$ cat src/rtl/spi_register_target.sv
// spi_register_target
//   SPI mode-0 target modelling an accelerometer-style register map.
//   spi_cs/spi_clk/spi_mosi are oversampled on clk and 16-bit frames
//   {R/W, addr[6:0], data[7:0]} are decoded; read data is returned on spi_miso.
//
// Ports:
//   clk, reset       system clock, synchronous active-high reset
//   spi_cs           chip select, active low
//   spi_clk          SPI serial clock, idle low
//   spi_mosi         serial data in, MSB first
//   spi_miso         serial data out, MSB first
//   spi_miso_oe      MISO output enable (synchronized cs low, not after reset
//                    until cs has been seen high)
//   sample_data      {DATA_H, DATA_L} sample, loaded when sample_valid is high
//   sample_valid     one-cycle load strobe for sample_data
//   ctrl_reg         current value of register 0x01
//   wr_pulse         one-cycle pulse when an SPI write commits
//   wr_addr          address of the last committed write
//   frame_done       one-cycle pulse at the end of a complete 16-bit frame
module spi_register_target #(
    parameter int unsigned NUM_REGS    = 8,
    parameter logic [7:0]  DEVICE_ID   = 8'hE5,
    parameter int unsigned SYNC_STAGES = 2
) (
    input  logic        clk,
    input  logic        reset,
    input  logic        spi_cs,
    input  logic        spi_clk,
    input  logic        spi_mosi,
    output logic        spi_miso,
    output logic        spi_miso_oe,
    input  logic [15:0] sample_data,
    input  logic        sample_valid,
    output logic [7:0]  ctrl_reg,
    output logic        wr_pulse,
    output logic [6:0]  wr_addr,
    output logic        frame_done
);

    localparam int unsigned AW = (NUM_REGS > 1) ? $clog2(NUM_REGS) : 1;

    typedef enum logic [2:0] {
        WAIT_CS_HIGH,
        IDLE,
        CMD,
        DATA,
        DONE
    } state_t;

    // Synchronizers; cleared to 0 so a cs held low across reset never looks
    // like an idle bus and the FSM stays in WAIT_CS_HIGH.
    logic [SYNC_STAGES-1:0] cs_sync;
    logic [SYNC_STAGES-1:0] sclk_sync;
    logic [SYNC_STAGES-1:0] mosi_sync;
    logic                   cs_q;
    logic                   sclk_q;

    always_ff @(posedge clk) begin
        if (reset) begin
            cs_sync   <= '0;
            sclk_sync <= '0;
            mosi_sync <= '0;
            cs_q      <= 1'b0;
            sclk_q    <= 1'b0;
        end else begin
            cs_sync   <= {cs_sync[SYNC_STAGES-2:0], spi_cs};
            sclk_sync <= {sclk_sync[SYNC_STAGES-2:0], spi_clk};
            mosi_sync <= {mosi_sync[SYNC_STAGES-2:0], spi_mosi};
            cs_q      <= cs_sync[SYNC_STAGES-1];
            sclk_q    <= sclk_sync[SYNC_STAGES-1];
        end
    end

    logic cs_s, sclk_s, mosi_s;
    logic cs_rise, cs_fall, sclk_rise, sclk_fall;

    assign cs_s      = cs_sync[SYNC_STAGES-1];
    assign sclk_s    = sclk_sync[SYNC_STAGES-1];
    assign mosi_s    = mosi_sync[SYNC_STAGES-1];
    assign cs_rise   = cs_s & ~cs_q;
    assign cs_fall   = ~cs_s & cs_q;
    assign sclk_rise = sclk_s & ~sclk_q;
    assign sclk_fall = ~sclk_s & sclk_q;

    // Sample path: live DATA_L/DATA_H
    logic [7:0] data_l;
    logic [7:0] data_h;

    always_ff @(posedge clk) begin
        if (reset) begin
            data_l <= '0;
            data_h <= '0;
        end else if (sample_valid) begin
            data_l <= sample_data[7:0];
            data_h <= sample_data[15:8];
        end
    end

    // Frame state
    state_t     state;
    logic [7:0] shift_in;
    logic [3:0] bit_cnt;
    logic       is_read;
    logic [6:0] addr;
    logic [7:0] rd_shift;
    logic [7:0] data_h_hold;
    logic [7:0] regs [NUM_REGS];

    // Values completed by the bit being sampled this cycle
    logic [6:0] cmd_addr;
    logic       cmd_read;
    logic [7:0] wr_data;
    logic [7:0] rd_lookup;
    logic       addr_rw;

    assign cmd_addr = {shift_in[5:0], mosi_s};
    assign cmd_read = shift_in[6];
    assign wr_data  = {shift_in[6:0], mosi_s};

    always_comb begin
        rd_lookup = '0;
        case (cmd_addr)
            7'h00:   rd_lookup = DEVICE_ID;
            7'h01:   rd_lookup = ctrl_reg;
            7'h02:   rd_lookup = data_l;
            7'h03:   rd_lookup = data_h_hold;
            default: begin
                if ({25'b0, cmd_addr} < NUM_REGS)
                    rd_lookup = regs[cmd_addr[AW-1:0]];
            end
        endcase
    end

    always_comb begin
        addr_rw = 1'b0;
        if (addr == 7'h01)
            addr_rw = 1'b1;
        else if (addr >= 7'h04 && {25'b0, addr} < NUM_REGS)
            addr_rw = 1'b1;
    end

    always_ff @(posedge clk) begin
        if (reset) begin
            state       <= WAIT_CS_HIGH;
            shift_in    <= '0;
            bit_cnt     <= '0;
            is_read     <= 1'b0;
            addr        <= '0;
            rd_shift    <= '0;
            data_h_hold <= '0;
            ctrl_reg    <= '0;
            spi_miso    <= 1'b0;
            spi_miso_oe <= 1'b0;
            wr_pulse    <= 1'b0;
            wr_addr     <= '0;
            frame_done  <= 1'b0;
            for (int unsigned i = 0; i < NUM_REGS; i++)
                regs[i] <= '0;
        end else begin
            wr_pulse    <= 1'b0;
            frame_done  <= 1'b0;
            spi_miso_oe <= (state != WAIT_CS_HIGH) && !cs_s;

            case (state)
                WAIT_CS_HIGH: begin
                    spi_miso <= 1'b0;
                    if (cs_s)
                        state <= IDLE;
                end

                IDLE: begin
                    spi_miso <= 1'b0;
                    if (cs_fall) begin
                        bit_cnt <= '0;
                        state   <= CMD;
                    end
                end

                CMD: begin
                    spi_miso <= 1'b0;
                    if (cs_rise) begin
                        state <= IDLE;
                    end else if (sclk_rise) begin
                        shift_in <= wr_data;
                        bit_cnt  <= bit_cnt + 4'd1;
                        if (bit_cnt == 4'd7) begin
                            is_read  <= cmd_read;
                            addr     <= cmd_addr;
                            rd_shift <= rd_lookup;
                            // Freeze DATA_H so a following 0x03 read matches
                            // the DATA_L byte being returned now.
                            if (cmd_read && cmd_addr == 7'h02)
                                data_h_hold <= data_h;
                            state <= DATA;
                        end
                    end
                end

                DATA: begin
                    if (cs_rise) begin
                        spi_miso <= 1'b0;
                        state    <= IDLE;
                    end else if (sclk_rise) begin
                        shift_in <= wr_data;
                        bit_cnt  <= bit_cnt + 4'd1;
                        if (bit_cnt == 4'd15) begin
                            spi_miso <= 1'b0;
                            if (!is_read && addr_rw) begin
                                if (addr == 7'h01)
                                    ctrl_reg <= wr_data;
                                else
                                    regs[addr[AW-1:0]] <= wr_data;
                                wr_pulse <= 1'b1;
                                wr_addr  <= addr;
                            end
                            state <= DONE;
                        end
                    end else if (sclk_fall && is_read) begin
                        spi_miso <= rd_shift[7];
                        rd_shift <= {rd_shift[6:0], 1'b0};
                    end
                end

                DONE: begin
                    spi_miso <= 1'b0;
                    if (cs_rise) begin
                        frame_done <= 1'b1;
                        state      <= IDLE;
                    end
                end

                default: state <= WAIT_CS_HIGH;
            endcase
        end
    end

endmodule

$ cat config.mk
export PLATFORM = ihp-sg13g2
export DESIGN_NAME = spi_register_target
export DESIGN_NICKNAME = d
export VERILOG_FILES = /design/src/rtl/spi_register_target.sv
export SDC_FILE = /design/constraint.sdc
export NUM_CORES = 1
export LEC_CHECK = 0
export ABC_AREA = 0
export ABC_CLOCK_PERIOD_IN_PS = 1600
export CORE_AREA = 35 35 188 191
export CTS_CLUSTER_DIAMETER = 60
export DETAILED_ROUTE_END_ITERATION = 10
export DIE_AREA = 0 0 223 226
export DONT_BUFFER_PORTS = 1
export PLACE_DENSITY = 0.71
export SLEW_MARGIN = 0
export SYNTH_ARGS = -nofsm -noshare
export SYNTH_HDL_FRONTEND = slang
export SYNTH_SLANG_ARGS = --single-unit
$ cat constraint.sdc
create_clock -name clk -period 1.6 [get_ports clk]
set_clock_uncertainty 0.1 [all_clocks]
set_input_delay 0 -clock clk [delete_from_list [all_inputs] [get_ports clk]]
set_output_delay 0 -clock clk [all_outputs]
set_load 0.02 [all_outputs]
==> results of run 1 <==
## report_power, final
part	internal, mW	switching [mW]	total (mW)
Combinational	0.248	0.269	0.517
Clock	2.98	1.18	4.17
Sequential	3.92	0.0554	3.98
## synthesized netlist by cell type
master,n,share of area
nor2_2,2,0.0021
or3_1,4,0.0049
nor4_1,1,0.0011
dfrbpq_1,113,0.53
or2_1,5,0.0044
and2_1,36,0.032
buf_1,27,0.019
mux2_1,52,0.091
o21ai_1,9,0.0079
a22oi_1,3,0.0031
mux4_1,8,0.029
nand3b_1,5,0.0061
nand4_1,13,0.014
nand2b_1,35,0.031
a21oi_2,1,0.0014
and3_1,3,0.0037
nand2_1,77,0.054
a21oi_1,56,0.049
buf_8,3,0.0068
nor3_2,3,0.0047
nor4_2,3,0.0063
tiehi,1,0.00070
a221oi_1,7,0.0098
nand3_1,6,0.0053
nor2b_1,32,0.028
buf_4,4,0.0056
nor2b_2,1,0.0012
nor2_1,16,0.011
a21o_1,5,0.0061
inv_1,7,0.0037
buf_2,14,0.012
or4_2,1,0.0016
xor2_1,4,0.0056
nor3_1,5,0.0044
## placed cells by master, fill, tap and decap left out, types with 6 or more instances in the layout
| cell | n |
|---|---|
| nand2b_1 | 35 |
| a221oi_1 | 7 |
| dlygate4sd3_1 | 79 |
| nand4_1 | 13 |
| buf_1 | 48 |
| buf_8 | 35 |
| dfrbpq_1 | 113 |
| inv_1 | 22 |
| and2_1 | 36 |
| nand3_1 | 6 |
| mux4_1 | 8 |
| tiehi | 113 |
| antennanp | 20 |
| o21ai_1 | 9 |
| buf_4 | 6 |
| buf_16 | 16 |
| nand2_1 | 77 |
| nor2_1 | 16 |
| a21oi_1 | 56 |
| nor2b_1 | 32 |
| mux2_1 | 52 |
## cells by family after synthesis
family	synth area share
simple gates	0.215
compound gates	0.0774
xor+xnor	0.00560
other cells	0.000700
mux	0.120
buf+inv	0.0473
flops	0.534
## layout make-up
type,count,area [um2],share of cell area
sequential,113,5540,0.389
multi-input combinational,393,4330,0.304
timing repair buffer,140,1820,0.128
clock buffer,49,1500,0.106
tie,113,820,0.0576
antenna,20,109,0.00765
clock inverter,15,81.6,0.00573
inverter,7,38.1,0.00268
## metrics by stage
stage,hold WS (ns),area [um2],TNS (ns)
finish,0.0575,14200,0
global route,0.0470,14100,-0.000269
CTS,0.0345,14000,0
detailed placement,-0.00540,11100,0
global placement,-0.00730,11100,0
floorplan,-0.00987,11200,0
## layer usage
metal   track usage  part of all wire  up-vias
Metal4      0.00587             0.051        0
Metal3       0.0872              0.41      125
Metal5            0                 0        -
Metal2        0.144              0.54     2129
Metal1            -                 -     2444
## how the worst max path moves through the flow
stage	startpoint	to	slack, ns	cells after the start
after detailed placement	state[1]	rd_shift[5]	0.08	7
after floorplan	bit_cnt[0]	regs[6][0]	0.19	7
after CTS	state[1]	rd_shift[5]	0.04	7
after global routing	bit_cnt[1]	rd_shift[5]	-0.0003	7
final	state[1]	rd_shift[5]	0.1	7
after global placement	state[1]	rd_shift[5]	0.13	7
## worst max-delay path, stage by stage (launching register included)
cell and delay (ns):
dfrbpq_1 0.24, buf_1 0.17, nand2b_1 0.16, nor4_2 0.20, a21oi_2 0.13, buf_1 0.14, or3_1 0.17, a21oi_1 0.07
## timing repair
action                     4_1_cts  5_1_grt
hold endpoints to repair        89        0
setup endpoints to repair        0       28
setup buffers                    0        2
gates resized for setup          0        3
hold buffers                    79        0
==> flow_summary.toml, run 1 <==
[sta]
fin_crit_ns = 1.50
fin_ws_ns = 0.0995
worstMarginPinSlew_ns = 0.317
hold_viol = 0
period_share = 0.938
timing.slew.headroom = 0.874
max_freq_mhz = 666
drv_slew = 0
drv_fanout = 1
finalSetupViolCount = 0

[floorplanning]
n_tap_cell = 0
core-area_um2 = 23100
initial_core_util = 0.449
die_x_um = 223
dieArea_um2 = 50400
boundaryPins = 41
die_h_um = 226
row_count = 40

[finish]
layout-drive-gt1-share = 0.0880
utilization = 0.617
final_nets = 839
syn_to_final_growth_pct = 37.4
final_cells = 850
largest_register = "regs"
nFillCells = 1139
largest_reg_flops = 32

[hold_path]
min_to = "data_h[5]"
hold_start = "sample_valid"
hold_depth = 3
hold_class = "in -> reg"

[worst_setup_path]
r2r_cells = 7
path_class = "reg -> reg"
cp.required_ns = 1.74
rrSetupSlack_ns = 0.1
regToRegEndpoint = "rd_shift[5]"
critPathMaxFanout = 7
cp-end-kind = "flip-flop"
regToRegStartpoint = "state[1]"
critPathArrivalTime_ns = 1.64
start_kind = "flip-flop"

[run_status]
failed_checks = "max-fanout violations"
status = "finished, violations left"

[placement]
hpwlAfterDp_um = 13500
io_buffers = 0
dp_slack_ns = 0.0823
gp_congestion = 0.515
place_inst = 674

[clocking]
cts_tree = "built"
clk_pin_slew_ns = 0.02
clk_latency_ns = 0.37
cts.sinks = 113
cts_root_buf = "buf_8"
cts_buffers = 49
cts_max_path_buffers = 3
h-tree-depth = 5

[power_and_ir_drop]
fin_total_pwr_mw = 8.66
power_leakage_nw = 662
ir_drop_mv = 8.11
power_density_nw_per_um2 = 608

[global_routing]
grt_pass1_wl_um = 33200
grt_max_degree = 45
globalRouteOverflowTotal = 0
globalRouteTotalUtil = 0.0578
grt_antenna_before_repair = 0
first_global_vias = 4866

[detailed_routing]
drt-metal2-wl_um = 11800
dr_wl_metal3_um = 9000
vias_per_cell = 5.53
vias = 4698
ant_nets = 0
drtIter0Drc = 230
drt_wl_total_um = 21900
drcViolationCount = 0
wire_per_inst_um = 25.8
metal4WireLength_um = 1110
first_pass_iters = 4

[synthesis]
avgSynthCellArea_um2 = 18.4
yosysUniqueCellTypes = 34
synth_area_um2 = 10400
ys_seq_elements = 113
ys_seq_area_frac = 0.534
yosys_warnings = 1
syn_inst = 562

[flow_run]
max-cap-violations = 0
Power figures use the tool's default switching activity.
==> inputs of run 2 (changes only) <==
--- a/config.mk
+++ b/config.mk
@@ -12,7 +12,7 @@
 export DETAILED_ROUTE_END_ITERATION = 10
 export DIE_AREA = 0 0 223 226
 export DONT_BUFFER_PORTS = 1
-export PLACE_DENSITY = 0.71
+export PLACE_DENSITY = 0.66
 export SLEW_MARGIN = 0
 export SYNTH_ARGS = -nofsm -noshare
 export SYNTH_HDL_FRONTEND = slang
==> flow_summary.toml, run 2 (synthesis gave the netlist of run 1 again) <==
[worst_setup_path]
cp.required_ns = 1.74
crit_family = "simple AND/OR/NAND/NOR gates"
rrSetupSlack_ns = 0.09
path_class = "reg -> reg"
regToRegEndpoint = "regs[6][7]"
critPathMaxFanout = 8
crit_chain = "or4_2 > nor4_2 > nand3_1 > nor4_2 > buf_2 > mux2_1"
start_kind = "flip-flop"
critPathMaxStageDelay_ns = 0.25
crit_buf_inv = 1
cp-end-kind = "flip-flop"
regToRegStartpoint = "addr[3]"
crit_path_frequent_cell = "nor4_2"
critPathArrivalTime_ns = 1.65
cpMaxStageDelayCell = "or4_2"
r2r_cells = 6

[sta]
worstMarginPinSlew_ns = 0.294
finalSetupViolCount = 0
timing.slew.headroom = 0.883
drv_slew = 0
hold_viol = 0
whs_ns = 0.0226
fin_crit_ns = 1.51
period_share = 0.946
rsz0062_at_grt = "false"
max_freq_mhz = 661
drv_fanout = 1
fin_ws_ns = 0.0866
setup_tns_ns = 0

[placement]
dp_slack_ns = 0.105
detailed_place.area_um2 = 11100
io_buffers = 0
hpwlAfterDp_um = 13500
gp_congestion = 0.506

[clocking]
clk_latency_ns = 0.37
h-tree-depth = 5
clk_pin_slew_ns = 0.02
cts_max_path_buffers = 3
cts_buffers = 49
cts.sinks = 113
cts_root_buf = "buf_8"
postCtsSetupBuffers = 0
cts_tree = "built"

[finish]
largest_reg_flops = 32
layout-drive-gt1-share = 0.0888
syn_to_final_growth_pct = 35.5
antennaDiodeCount = 0
largest_register = "regs"
most-common-layout-cells = "dfrbpq_1, tiehi, nand2_1"
nFillCells = 1129
seq_area_um2 = 5540
multi_input_area_um2 = 4330
final_area_um2 = 14000
final_nets = 831

[detailed_routing]
metal4WireLength_um = 464
top_layer = "Metal5"
vias = 4560
drt_wl_total_um = 20600
dr_wl_metal3_um = 8800
drcViolationCount = 0
drt-metal2-wl_um = 11300
vias_per_cell = 5.55
ant_nets = 0
drtIter0Drc = 225
wire_per_inst_um = 25.0
first_pass_iters = 4

[global_routing]
globalRouteOverflowTotal = 0
grt_max_degree = 48
grt_pass1_wl_um = 31500
grt_antenna_before_repair = 0
first_global_vias = 4668
globalRouteTotalUtil = 0.0545

[floorplanning]
die_h_um = 226
dieArea_um2 = 50400
die_x_um = 223
boundaryPins = 41
n_tap_cell = 0
core-area_um2 = 23100
initial_core_util = 0.449
row_count = 40

[hold_path]
hold_depth = 3
min_to = "data_l[0]"
hold_start = "sample_valid"
hold_class = "in -> reg"

[power_and_ir_drop]
ir_drop_mv = 8.19
power_density_nw_per_um2 = 613
power_leakage_nw = 678

[run_status]
status = "finished, violations left"
failed_checks = "max-fanout violations"

[flow_run]
max-cap-violations = 0
run 2: cell count changes in the layout (fill, tap and decap cells not counted):
cell,before,now
antennanp,20,0
buf_1,48,44
buf_4,6,5
buf_8,35,36
dlygate4sd3_1,79,75
run 2: worst register-to-register path, delay by kind of cell (launching register included):
family / cells / stage delay (ns)
muxes: 1 / 0.20
DFF: 1 / 0.18
buffers and inverters: 1 / 0.19
and+or+nand+nor: 4 / 0.72
run 2: worst max path at each step:
| stage | start | end | slack, ns | depth (start not counted) |
|---|---|---|---|---|
| final | addr[3] | regs[6][7] | 0.09 | 6 |
| after global routing | bit_cnt[3] | regs[6][7] | 0.002 | 6 |
| after CTS | addr[4] | regs[6][7] | 0.07 | 6 |
| after detailed placement | addr[3] | ctrl_reg[6] | 0.10 | 7 |
| after global placement | addr[3] | ctrl_reg[6] | 0.11 | 7 |
| after floorplan | bit_cnt[0] | regs[6][0] | 0.19 | 7 |
run 2: routing by layer:
metal   up-vias  GRT usage
Metal3       86     0.0870
Metal5        -          0
Metal2     2066      0.135
Metal4        2          0
Metal1     2406          -
run 2: stage by stage:
step	total power, mW	util	instances
6_report	8.61	0.609	822
4_1_cts	8.62	0.605	812
2_1_floorplan	4.31	-	674
3_5_place_dp	4.36	0.483	673
3_3_place_gp	4.35	0.483	673
5_1_grt	8.87	0.609	822
run 2: what timing repair did:
action                                  4_1_cts  5_1_grt
endpoints found under the setup margin        0       23
hold buffers                                 75        0
resized for setup                             0        3
hold endpoints to repair                     86        0
run 2: cell type report:
cell class | instances | area share
inverter | 7 | 0.00271
tie | 113 | 0.0584
timing repair buffer | 132 | 0.123
clock inverter | 15 | 0.00581
multi-input combinational | 393 | 0.308
sequential | 113 | 0.394
clock buffer | 49 | 0.107
run 2: power by group:
group	switching, mW	total, mW	internal, mW
clock	1.15	4.14	2.98
sequential	0.0467	3.97	3.92
combinational	0.257	0.500	0.242
total	1.46	8.61	7.15
==> inputs of run 3 (changes only) <==
--- a/config.mk
+++ b/config.mk
@@ -7,12 +7,13 @@
 export LEC_CHECK = 0
 export ABC_AREA = 0
 export ABC_CLOCK_PERIOD_IN_PS = 1600
-export CORE_AREA = 35 35 188 191
+export CORE_AREA = 35 35 194 197
 export CTS_CLUSTER_DIAMETER = 60
 export DETAILED_ROUTE_END_ITERATION = 10
-export DIE_AREA = 0 0 223 226
+export DIE_AREA = 0 0 229 232
 export DONT_BUFFER_PORTS = 1
-export PLACE_DENSITY = 0.66
+export HOLD_SLACK_MARGIN = 0.06
+export PLACE_DENSITY = 0.62
 export SLEW_MARGIN = 0
 export SYNTH_ARGS = -nofsm -noshare
 export SYNTH_HDL_FRONTEND = slang
==> flow_summary.toml, run 3 (synthesis gave the netlist of run 1 again) <==
[detailed_routing]
ant_nets = 0
wire_per_inst_um = 25.8
drcViolationCount = 0
drtIter0Drc = 215
first_pass_iters = 7
drt_wl_total_um = 21800
vias = 4679
vias_per_cell = 5.53

[hold_path]
hold_start = "sample_valid"
min_to = "data_l[7]"
hold_depth = 3
hold_class = "in -> reg"

[worst_setup_path]
crit_path_frequent_cell = "a21oi_1"
critPathArrivalTime_ns = 1.68
start_kind = "flip-flop"
cp-end-kind = "flip-flop"
path_class = "reg -> reg"
r2r_cells = 7
crit_chain = "buf_1 > nand2b_1 > nor3_2 > a21oi_1 > a21oi_1 > nor2_1 > dlygate4sd3_1"
crit_buf_inv = 2
cpMaxStageDelayCell = "dlygate4sd3_1"
critPathMaxFanout = 7
regToRegEndpoint = "bit_cnt[0]"
critPathMaxStageDelay_ns = 0.38
rrSetupSlack_ns = 0.07
crit_family = "buffers and inverters"
regToRegStartpoint = "state[2]"
cp.required_ns = 1.75

[finish]
multi_input_area_um2 = 4340
layout-drive-gt1-share = 0.0898
seq_area_um2 = 5540
utilization = 0.571
nFillCells = 1311
largest_register = "regs"
most-common-layout-cells = "dfrbpq_1, tiehi, dlygate4sd3_1"
syn_to_final_growth_pct = 38.9
final_nets = 855
antennaDiodeCount = 0
largest_reg_flops = 32
final_cells = 846

[run_status]
status = "finished, violations left"
failed_checks = "max-fanout violations"

[sta]
worstMarginPinSlew_ns = 0.304
setup_tns_ns = 0
fin_crit_ns = 1.53
max_freq_mhz = 655
finalSetupViolCount = 0
hold_viol = 0
drv_fanout = 1
period_share = 0.954
drv_slew = 0
rsz0062_at_grt = "true"
timing.slew.headroom = 0.879

[power_and_ir_drop]
power_leakage_nw = 787
p_int_mw = 7.19
ir_drop_mv = 13.6
swShare = 0.174
p_clk_frac = 0.480
pwr-share-comb = 0.063
p_sw_mw = 1.51
power_density_nw_per_um2 = 604
p_seq_frac = 0.457

[placement]
hpwlAfterDp_um = 13800
gp_congestion = 0.521
io_buffers = 0
place_inst = 676

[floorplanning]
initial_core_util = 0.411
die_x_um = 229
row_count = 42
die_h_um = 232
n_tap_cell = 0
core-area_um2 = 25200
dieArea_um2 = 53100
boundaryPins = 41

[clocking]
cts_tree = "built"
cts_root_buf = "buf_8"
cts_max_path_buffers = 3
cts_buffers = 49
h-tree-depth = 5
cts.sinks = 113
clk_pin_slew_ns = 0.02
clk_latency_ns = 0.37

[global_routing]
globalRouteOverflowTotal = 0
globalRouteTotalUtil = 0.0552
grt_antenna_before_repair = 0
first_global_vias = 4854
grt_pass1_wl_um = 33500
grt_max_degree = 50

[flow_run]
max-cap-violations = 0
[run 3: worst reg2reg max path, stage delays in order, from the launching register on]
cell,delay [ns]
dfrbpq_1,0.23
buf_1,0.12
nand2b_1,0.16
nor3_2,0.16
a21oi_1,0.08
a21oi_1,0.13
nor2_1,0.06
dlygate4sd3_1,0.38
[run 3: layout make-up]
cell class | count | share of cell area
Inverter | 7 | 0.00265
Sequential cell | 113 | 0.384
Multi-Input combinational cell | 393 | 0.301
Tie cell | 113 | 0.0570
Clock inverter | 15 | 0.00567
Clock buffer | 49 | 0.104
Timing Repair Buffer | 156 | 0.144
[run 3: stage by stage]
step	total power [mW]	setup slack [ns]	hold WS (ns)	cell area, um2
global placement	4.36	0.138	-0.00817	11100
detailed placement	4.37	0.120	-0.00473	11100
global route	8.97	-0.00651	0.0929	14400
CTS	8.72	0.00350	0.0645	14300
finish	8.70	0.0733	0.0717	14400
floorplan	4.31	0.190	-0.00987	11200
[run 3: routing by layer]
layer	track usage	up-vias	wire (um)
Metal5	0	-	22
Metal4	0.000241	5	552
Metal3	0.0841	112	9040
Metal2	0.142	2110	12200
Metal1	-	2452	-
[run 3: how the worst max path moves through the flow]
stage,cells after the start,to,startpoint,slack (ns)
after floorplan,7,regs[6][0],bit_cnt[0],0.19
after global placement,7,regs[5][3],addr[3],0.14
after detailed placement,6,regs[6][5],bit_cnt[3],0.12
after CTS,3,state[1],reset,0.003
after global routing,7,bit_cnt[0],state[2],-0.007
final,7,bit_cnt[0],state[2],0.07
[run 3: power groups by stage]
| stage | Clock (mW) | Sequential, mW | Combinational (mW) |
|---|---|---|---|
| after floorplan | 0 | 3.97 | 0.334 |
| after global placement | 0 | 4.01 | 0.351 |
| after detailed placement | 0 | 4.01 | 0.360 |
| after CTS | 4.22 | 3.98 | 0.519 |
| after global routing | 4.40 | 3.99 | 0.590 |
| final | 4.18 | 3.98 | 0.544 |
[run 3: repair_timing]
action / in CTS / in global routing
resized for setup: 0 / 6
setup buffers: 0 / 2
setup endpoints to repair: 0 / 34
hold buffers: 96 / 0
hold endpoints to repair: 99 / 0
